**config.mk**
```make
export PLATFORM = asap7
export DESIGN_NAME = rom_port_arbiter_flat
export DESIGN_NICKNAME = d
export VERILOG_FILES = /design/src/rtl/rom_port_arbiter_pkg.sv /design/src/rtl/rom_port_arbiter_if.sv /design/src/rtl/rom_arb_prio.sv /design/src/rtl/rom_port_arbiter.sv /design/src/flat_wrapper.sv
export SDC_FILE = /design/constraint.sdc
export NUM_CORES = 1
export LEC_CHECK = 0
export BUFFER_PORTS_ARGS = -buffer_cell BUFx2_ASAP7_75t_R
export CAP_MARGIN = 15
export CELL_PAD_IN_SITES_DETAIL_PLACEMENT = 0
export CELL_PAD_IN_SITES_GLOBAL_PLACEMENT = 1
export CORE_MARGIN = 1
export CORE_UTILIZATION = 24
export CORNER = TC
export DETAILED_ROUTE_END_ITERATION = 7
export GPL_ROUTABILITY_DRIVEN = 0
export PLACE_DENSITY_LB_ADDON = 0.15
export SLEW_MARGIN = 20
export SYNTH_ARGS = -nofsm -noshare
export SYNTH_HDL_FRONTEND = slang
export SYNTH_SLANG_ARGS = --single-unit
```
**constraint.sdc**
```tcl
# times in ps, capacitances in fF
create_clock -name clk -period 320 [get_ports clk]
set_input_delay 32 -clock clk [delete_from_list [all_inputs] [get_ports clk]]
set_output_delay 32 -clock clk [all_outputs]
set_load 5 [all_outputs]
```
**src/rtl/rom_port_arbiter_pkg.sv**
```systemverilog
// rtl/rom_port_arbiter_pkg.sv - shared types and defaults for the boot ROM port arbiter
package rom_port_arbiter_pkg;

    typedef enum logic [1:0] {
        OWN_NONE = 2'd0,
        OWN_IF   = 2'd1,
        OWN_D    = 2'd2,
        OWN_DERR = 2'd3
    } owner_e;

    localparam logic [31:0] NOP_INSN       = 32'h0000_0013;
    localparam int          ADDR_W_DEF     = 3;
    localparam int          STARVE_MAX_DEF = 3;
    localparam int          CNT_W_DEF      = 16;

    function automatic logic is_misaligned(input logic [31:0] addr);
        return addr[1:0] != 2'b00;
    endfunction

endpackage

```
**src/rtl/rom_port_arbiter_if.sv**
```systemverilog
// rtl/rom_port_arbiter_if.sv - fetch, data and memory signals between requesters, arbiter and ROM
interface rom_port_arbiter_if #(
    parameter int ADDR_W = 3
);
    logic              if_req;
    logic [31:0]       if_addr;
    logic              if_gnt;
    logic              if_rvalid;
    logic [31:0]       if_rdata;

    logic              d_req;
    logic [31:0]       d_addr;
    logic              d_gnt;
    logic              d_rvalid;
    logic [31:0]       d_rdata;
    logic              d_err;

    logic              mem_en;
    logic [ADDR_W-1:0] mem_addr;
    logic [31:0]       mem_rdata;

    modport slave (
        input  if_req, if_addr, d_req, d_addr, mem_rdata,
        output if_gnt, if_rvalid, if_rdata,
        output d_gnt, d_rvalid, d_rdata, d_err,
        output mem_en, mem_addr
    );

    modport master (
        output if_req, if_addr, d_req, d_addr, mem_rdata,
        input  if_gnt, if_rvalid, if_rdata,
        input  d_gnt, d_rvalid, d_rdata, d_err,
        input  mem_en, mem_addr
    );

endinterface

```
**src/rtl/rom_arb_prio.sv**
```systemverilog
// rtl/rom_arb_prio.sv - data-priority grant decision with bounded fetch starvation
module rom_arb_prio
    import rom_port_arbiter_pkg::*;
#(
    parameter int STARVE_MAX = STARVE_MAX_DEF
) (
    input  logic clk,
    input  logic rst,
    input  logic if_req,
    input  logic d_req,
    output logic if_gnt,
    output logic d_gnt
);

    localparam int            SW   = (STARVE_MAX < 2) ? 1 : $clog2(STARVE_MAX + 1);
    localparam logic [SW-1:0] SMAX = SW'(STARVE_MAX);

    logic [SW-1:0] starve_cnt;
    logic          starved;

    assign starved = (starve_cnt == SMAX);

    always_comb begin
        if_gnt = if_req && (!d_req || starved);
        d_gnt  = d_req && !if_gnt;
    end

    // Counts only cycles where fetch asked and lost; any fetch win or idle fetch restarts it.
    always_ff @(posedge clk) begin
        if (rst) begin
            starve_cnt <= '0;
        end else if (!if_req || if_gnt) begin
            starve_cnt <= '0;
        end else if (!starved) begin
            starve_cnt <= starve_cnt + 1'b1;
        end
    end

endmodule

```
**src/rtl/rom_port_arbiter.sv**
```systemverilog
// rtl/rom_port_arbiter.sv - shares one single-read-port ROM between fetch and data load
module rom_port_arbiter
    import rom_port_arbiter_pkg::*;
#(
    parameter int ADDR_W     = ADDR_W_DEF,
    parameter int STARVE_MAX = STARVE_MAX_DEF,
    parameter int CNT_W      = CNT_W_DEF
) (
    input  logic                 clk,
    input  logic                 rst,
    rom_port_arbiter_if.slave    bus,
    output logic [CNT_W-1:0]     conflict_cnt
);

    owner_e owner;
    owner_e owner_nxt;
    logic   live;
    logic   if_gnt;
    logic   d_gnt;
    logic   d_mis;
    logic   unused_addr_bits;

    assign live             = !rst;
    assign unused_addr_bits = ^{bus.if_addr[31:ADDR_W+2], bus.if_addr[1:0],
                                bus.d_addr[31:ADDR_W+2]};

    // Requests are masked during reset so nothing is granted whose response would be dropped.
    rom_arb_prio #(
        .STARVE_MAX (STARVE_MAX)
    ) u_prio (
        .clk    (clk),
        .rst    (rst),
        .if_req (bus.if_req & live),
        .d_req  (bus.d_req & live),
        .if_gnt (if_gnt),
        .d_gnt  (d_gnt)
    );

    always_comb begin
        d_mis        = is_misaligned(bus.d_addr);
        bus.if_gnt   = if_gnt;
        bus.d_gnt    = d_gnt;
        bus.mem_en   = if_gnt | (d_gnt & !d_mis);
        bus.mem_addr = if_gnt ? bus.if_addr[ADDR_W+1:2] : bus.d_addr[ADDR_W+1:2];
        owner_nxt    = OWN_NONE;
        if (if_gnt) begin
            owner_nxt = OWN_IF;
        end else if (d_gnt) begin
            owner_nxt = d_mis ? OWN_DERR : OWN_D;
        end
    end

    // Responses follow the owner of the previous cycle's grant; an in-flight read dies with reset.
    always_comb begin
        bus.if_rvalid = live && (owner == OWN_IF);
        bus.d_rvalid  = live && ((owner == OWN_D) || (owner == OWN_DERR));
        bus.d_err     = live && (owner == OWN_DERR);
        bus.if_rdata  = (live && (owner == OWN_IF)) ? bus.mem_rdata : 32'h0;
        bus.d_rdata   = (live && (owner == OWN_D))  ? bus.mem_rdata : 32'h0;
    end

    always_ff @(posedge clk) begin
        if (rst) begin
            owner <= OWN_NONE;
        end else begin
            owner <= owner_nxt;
        end
    end

    always_ff @(posedge clk) begin
        if (rst) begin
            conflict_cnt <= '0;
        end else if (bus.if_req && bus.d_req && (conflict_cnt != {CNT_W{1'b1}})) begin
            conflict_cnt <= conflict_cnt + 1'b1;
        end
    end

endmodule

```
**src/flat_wrapper.sv**
```systemverilog
// flat-port wrapper written by rule: the top's interface ports become plain ports
module rom_port_arbiter_flat import rom_port_arbiter_pkg::*;
#(
    parameter int ADDR_W     = ADDR_W_DEF,
    parameter int STARVE_MAX = STARVE_MAX_DEF,
    parameter int CNT_W      = CNT_W_DEF
)
  (clk, rst, conflict_cnt, bus_if_req, bus_if_addr, bus_d_req, bus_d_addr, bus_mem_rdata, bus_if_gnt, bus_if_rvalid, bus_if_rdata, bus_d_gnt, bus_d_rvalid, bus_d_rdata, bus_d_err, bus_mem_en, bus_mem_addr);
  rom_port_arbiter_if #(.ADDR_W(ADDR_W)) bus_i ();
  input  logic clk;
  input  logic rst;
  output logic [CNT_W-1:0] conflict_cnt;
  input wire logic [$bits(bus_i.if_req)-1:0] bus_if_req;
  input wire logic [$bits(bus_i.if_addr)-1:0] bus_if_addr;
  input wire logic [$bits(bus_i.d_req)-1:0] bus_d_req;
  input wire logic [$bits(bus_i.d_addr)-1:0] bus_d_addr;
  input wire logic [$bits(bus_i.mem_rdata)-1:0] bus_mem_rdata;
  output wire logic [$bits(bus_i.if_gnt)-1:0] bus_if_gnt;
  output wire logic [$bits(bus_i.if_rvalid)-1:0] bus_if_rvalid;
  output wire logic [$bits(bus_i.if_rdata)-1:0] bus_if_rdata;
  output wire logic [$bits(bus_i.d_gnt)-1:0] bus_d_gnt;
  output wire logic [$bits(bus_i.d_rvalid)-1:0] bus_d_rvalid;
  output wire logic [$bits(bus_i.d_rdata)-1:0] bus_d_rdata;
  output wire logic [$bits(bus_i.d_err)-1:0] bus_d_err;
  output wire logic [$bits(bus_i.mem_en)-1:0] bus_mem_en;
  output wire logic [$bits(bus_i.mem_addr)-1:0] bus_mem_addr;
  assign bus_i.if_req = bus_if_req;
  assign bus_i.if_addr = bus_if_addr;
  assign bus_i.d_req = bus_d_req;
  assign bus_i.d_addr = bus_d_addr;
  assign bus_i.mem_rdata = bus_mem_rdata;
  assign bus_if_gnt = bus_i.if_gnt;
  assign bus_if_rvalid = bus_i.if_rvalid;
  assign bus_if_rdata = bus_i.if_rdata;
  assign bus_d_gnt = bus_i.d_gnt;
  assign bus_d_rvalid = bus_i.d_rvalid;
  assign bus_d_rdata = bus_i.d_rdata;
  assign bus_d_err = bus_i.d_err;
  assign bus_mem_en = bus_i.mem_en;
  assign bus_mem_addr = bus_i.mem_addr;
  rom_port_arbiter #(.ADDR_W(ADDR_W), .STARVE_MAX(STARVE_MAX), .CNT_W(CNT_W)) u_core (.clk(clk), .rst(rst), .bus(bus_i), .conflict_cnt(conflict_cnt));
endmodule
```
==> results of run 1 <==
-- synthesized netlist by cell type (5+ instances only) --
| library cell | number | share of area (%) |
|---|---|---|
| OR2x2 | 6 | 2.4 |
| AND2x2 | 38 | 15 |
| OR4x1 | 6 | 2.8 |
| BUFx2 | 12 | 4.0 |
| AND3x1 | 40 | 16 |
| NAND2x1 | 5 | 2.0 |
| OR3x1 | 8 | 3.2 |
| OAI21x1 | 5 | 2.7 |
| DFFHQNx1 | 20 | 27 |
| INVx1 | 22 | 4.4 |
| AO21x1 | 11 | 4.4 |
-- report_power, final --
part	internal, mW	switching [mW]
logic	0.0235	0.0331
clock network	0.0154	0.0235
registers	0.0744	0.00118
-- kinds of logic (layout without fill, tap and decap cells) --
kind of cell | count (synthesis) | after routing | synth area share [%]
AOI/OAI and AO/OA | 27 | 27 | 13.5
and+or+nand+nor | 114 | 114 | 47.6
buffers and inverters | 36 | 167 | 9.34
DFF | 20 | 20 | 26.7
xor gates and xnor gates | 4 | 4 | 2.94
-- state kept, by name, indices dropped and copies added, names as in the netlist --
name,flops
u_core.u_prio.starve_cnt,2
u_core.conflict_cnt,16
u_core.owner,2
-- final cells by class --
type                       count  area share [%]
tap                           70            6.09
inverter                      23            3.04
multi-input combinational    145            41.7
timing repair buffer         140            30.8
clock buffer                   4            1.00
sequential                    20            17.4
-- routing by layer --
| metal | global-route usage (%) | share of wire, % |
|---|---|---|
| M2 | 11.5 | 35 |
| M3 | 11.6 | 43 |
| M4 | 2.45 | 10 |
| M5 | 3.53 | 11 |
| M6 | 0 | 0 |
| M7 | 0 | 0 |
-- final timing paths --
kind	slack, ps	startpoint	depth (start not counted)	to
worst max-delay path	21	u_core.u_prio.starve_cnt[0]	6	bus_mem_addr[2]
worst min-delay path	3	rst	2	u_core.conflict_cnt[15]
worst max register to register	38	u_core.conflict_cnt[0]	5	u_core.conflict_cnt[11]
worst min register to register	56	u_core.conflict_cnt[15]	1	u_core.conflict_cnt[15]
-- metrics by stage --
stage / setup WS, ps / hold WS (ps) / area [um^2] / total power, mW / utilization (%)
after global placement: 39.8 / 56.0 / 33.1 / 0.136 / 36.9
after floorplan: 63.1 / 33.9 / 21.9 / 0.114 / -
after global routing: 4.22 / 0.633 / 33.5 / 0.177 / 37.3
after CTS: 17.3 / 1.08 / 33.4 / 0.172 / 37.2
final: 20.5 / 2.81 / 33.5 / 0.171 / 37.3
after detailed placement: 41.5 / 57.8 / 33.1 / 0.136 / 36.9
==> flow_metrics.tcl, run 1 <==
set metrics [dict create \
    port_buffers 132 \
    post-dp-hpwl_um 563 \
    die_y_um 11.5 \
    rsz0062_at_grt "no" \
    wl_m3_um 286 \
    max_stage_delay_ps 65 \
    cts_resized 0 \
    drive_gt1_share_pct 60.8 \
    clk_pin_slew_ps 36 \
    n_antenna_cell 0 \
    num_rows 35 \
    m2Wirelength_um 237 \
    hold_viol_final 0 \
    routed_wl_um 669 \
    cts_root_buf "BUFx2" \
    worstSetupEndpointType "output port" \
    final_common_cell "BUFx2" \
    critPathLaunchType "flop" \
    final_nets 433 \
    nFillCells 550 \
    synth_seq_cells 20 \
    clock_path_buffers 2 \
    seq_area_um2 5.83 \
    final_max_slew_viol_count 0 \
    core_um2 89.8 \
    required_ps 288 \
    ys_seq_area_share_pct 26.7 \
    leakagePower_nw 35.5 \
    setup_tns_ps 0 \
    crit_chain "OR2x2, AO21x1, INVx1, AND2x2, AO21x1, BUFx2" \
    vdd_drop_max_mv 1.25 \
    max_freq_ghz 3.34 \
    period_share_pct 93.6 \
    synth_fp_nets 301 \
    synthArstFlopShare_pct 0 \
    grt_pass1_wl_um 1040 \
    post-cts-setup-buffers 0 \
    cts_hold_buf 0 \
    worst_pin_slew_ps 84.0 \
    synth_warnings 1 \
    drt_iter0_markers 41 \
    multi_input_area_um2 14.0 \
    fp.dieArea_um2 133 \
    final_cell_mix "136 x BUFx2, 40 x AND3x1, 38 x AND2x2, 22 x INVx1, 20 x DFFHQNx1" \
    synth_ff_type "DFFHQNx1" \
    final.min_clock_period_ps 299 \
    path_common_cell "AO21x1" \
    layout.cells.non_filler 402 \
    drt_drc_violations_left 0 \
    initial_utilization_pct 24.3 \
    syn_area_um2 21.9 \
    first_global_vias 2114 \
    wire_per_inst_um 1.66 \
    clk_latency_ps 47 \
    status "finished clean" \
    path_buf_inv 2 \
    first_pass_iters 2 \
    path_delay_family "flip-flops" \
    die_w_um 11.5 \
    synthCells 201 \
    io-pin-count 189 \
    path_class "reg -> out" \
    grt_max_degree 34 \
    skew_ps 4.45 \
    finalSetupViolCount 0 \
    overflow 0 \
    cp_max_fo 6 \
    powerDensity_mw_per_mm2 5100 \
    synth.distinct_cells 27 \
    cts_htree_levels 1 \
    min_path_type "in -> reg" \
    route.m4.wl_um 68 \
    crit_arrival_ps 267 \
    area_growth_pct 53.4 \
    syn_avg_cell_area_um2 0.109 \
    avgViaCountPerCell 5.54 \
    relSlewSlack_pct 73.7 \
    max_cap_violations 0 \
    cts_buffers 3 \
    grtUsageTotal_pct 5.94 \
    place_inst 397 \
    cp_slowest_cell "DFFHQNx1" \
    vias 2229 \
    clock_sinks 20 \
    ant_nets 0 \
    cts_tree "done" \
]
(Power assumes the default switching activity.)
==> run 2, diff against run 1 <==
--- a/config.mk
+++ b/config.mk
@@ -5,16 +5,16 @@
 export SDC_FILE = /design/constraint.sdc
 export NUM_CORES = 1
 export LEC_CHECK = 0
-export BUFFER_PORTS_ARGS = -buffer_cell BUFx2_ASAP7_75t_R
 export CAP_MARGIN = 15
 export CELL_PAD_IN_SITES_DETAIL_PLACEMENT = 0
 export CELL_PAD_IN_SITES_GLOBAL_PLACEMENT = 1
 export CORE_MARGIN = 1
-export CORE_UTILIZATION = 24
+export CORE_UTILIZATION = 41
 export CORNER = TC
 export DETAILED_ROUTE_END_ITERATION = 7
+export DONT_BUFFER_PORTS = 1
 export GPL_ROUTABILITY_DRIVEN = 0
-export PLACE_DENSITY_LB_ADDON = 0.15
+export PLACE_DENSITY_LB_ADDON = 0.1
 export SLEW_MARGIN = 20
 export SYNTH_ARGS = -nofsm -noshare
 export SYNTH_HDL_FRONTEND = slang
==> run 2 against run 1 <==
Via count shrank 21%. Count of clock-buffer cells in the layout stayed put. Sequential share of layout area grew 7.4 points. Global-route usage is 1.3 points higher. Die area decreased by 35%. Combinational power down 35%. Highest routed layer unchanged.
==> flow_metrics.tcl, run 2 (synthesis gave the netlist of run 1 again) <==
set metrics [dict create \
    clock_path_buffers 2 \
    worstSetupEndpointType "output port" \
    nFillCells 276 \
    cts_htree_levels 1 \
    regMostFlops "u_core.conflict_cnt" \
    core_um2 50.8 \
    drive_gt1_share_pct 36.1 \
    num_rows 26 \
    routed_wl_um 544 \
    largest_reg_flops 16 \
    reg2reg_slack_ps 37 \
    drt_drc_violations_left 0 \
    grtUsageTotal_pct 7.24 \
    final_nets 303 \
    fin_hold_ws_ps 4.90 \
    powerDensity_mw_per_mm2 6430 \
    status "finished clean" \
    relSlewSlack_pct 71.6 \
    leakagePower_nw 21.9 \
    period_share_pct 92.1 \
    setup_tns_ps 0 \
    wire_per_inst_um 2.14 \
    skew_ps 3.90 \
    die_y_um 9.30 \
    final.min_clock_period_ps 295 \
    crit_chain "OR2x2, AO21x1, INVx2, AND2x2, AO21x1" \
    clock_sinks 20 \
    initial_utilization_pct 43.0 \
    path_common_cell "AO21x1" \
    io-pin-count 189 \
    die_w_um 9.30 \
    min_path_type "in -> reg" \
    clk_latency_ps 47 \
    cts_tree "done" \
    cp_slowest_cell "DFFHQNx1" \
    crit_arrival_ps 263 \
    vdd_drop_max_mv 1.88 \
    port_buffers 0 \
    fp.dieArea_um2 86.5 \
    first_pass_iters 2 \
    rsz0062_at_grt "no" \
    finalSetupViolCount 0 \
    max_freq_ghz 3.39 \
    grt_pass1_wl_um 820 \
    vias 1758 \
    post-cts-setup-buffers 0 \
    ant_nets 0 \
    worst_pin_slew_ps 90.8 \
    max_cap_violations 0 \
    cp_max_fo 6 \
    max_stage_delay_ps 65 \
    cts_root_buf "BUFx2" \
    top_regs "u_core.conflict_cnt (16), u_core.owner (2), u_core.u_prio.starve_cnt (2)" \
    final_common_cell "AND3x1" \
    drt_iter0_markers 60 \
    path_class "reg -> out" \
    area_growth_pct 7.47 \
    final_cell_mix "40 x AND3x1, 38 x AND2x2, 21 x INVx1, 20 x DFFHQNx1, 11 x AO21x1" \
    n_antenna_cell 0 \
    clk_pin_slew_ps 35 \
    required_ps 288 \
    post-dp-hpwl_um 443 \
    final_max_slew_viol_count 0 \
    avgViaCountPerCell 6.92 \
    critPathLaunchType "flop" \
    overflow 0 \
    first_global_vias 1746 \
    cts_buffers 3 \
    grt_max_degree 34 \
    hold_viol_final 0 \
]
run 2: cell types whose count changed in the layout (fill, tap and decap cells not counted), sizes merged:
cell,delta
BUF,-130
run 2: path summary, 6_finish.rpt:
path | start | end | cells after the start
max | u_core.u_prio.starve_cnt[0] | bus_mem_addr[2] | 5
min | bus_d_addr[1] | u_core.owner[0] | 2
max reg2reg | u_core.conflict_cnt[0] | u_core.conflict_cnt[11] | 5
min reg2reg | u_core.u_prio.starve_cnt[0] | u_core.u_prio.starve_cnt[0] | 1
run 2: repair_timing:
action	CTS	global route
hold buffers	6	0
setup endpoints to repair	0	3
endpoints found under the hold margin	6	0
gates resized for setup	0	1
run 2: where the power goes:
part | internal, mW | total, mW | switching (mW)
registers | 0.0744 | 0.0756 | 0.00118
clock network | 0.0154 | 0.0384 | 0.0230
logic | 0.0101 | 0.0369 | 0.0268
run 2: layout make-up:
type / instances / area (um^2) / area share, %
multi-input cells: 145 / 14.0 / 59.5
clock buffers: 4 / 0.335 / 1.43
repair buffers: 10 / 0.787 / 3.35
well taps: 52 / 1.52 / 6.46
inverters: 23 / 1.04 / 4.41
flip-flops and latches: 20 / 5.83 / 24.8
run 2: worst max-delay path, delay by kind of cell (launching register included):
kind                   cells  cell delay [ps]
DFF                        1               65
AOI/OAI and AO/OA          2               64
and+or+nand+nor            2               57
buffers and inverters      1               28
run 2: metrics by stage:
step / utilization [%] / cells / total power [mW] / cell area, um^2 / setup slack, ps
floorplan: - / 201 / 0.114 / 21.9 / 63.1
global placement: 44.7 / 244 / 0.114 / 22.7 / 44.6
detailed placement: 44.7 / 244 / 0.115 / 22.7 / 44.3
CTS: 46.2 / 254 / 0.152 / 23.5 / 2.95
global route: 46.2 / 254 / 0.155 / 23.5 / 14.0
finish: 46.2 / 254 / 0.151 / 23.5 / 25.2
run 2: metal layers:
layer / up-vias / share of wire [%] / GRT usage (%) / wire length (um)
M1: 666 / - / - / -
M6: 0 / 0 / 0 / 0
M4: 75 / 18 / 5.91 / 97
M7: - / 0 / 0 / 0
M5: 0 / 11 / 3.72 / 61
M3: 174 / 41 / 14.0 / 222
M2: 843 / 30 / 12.0 / 162
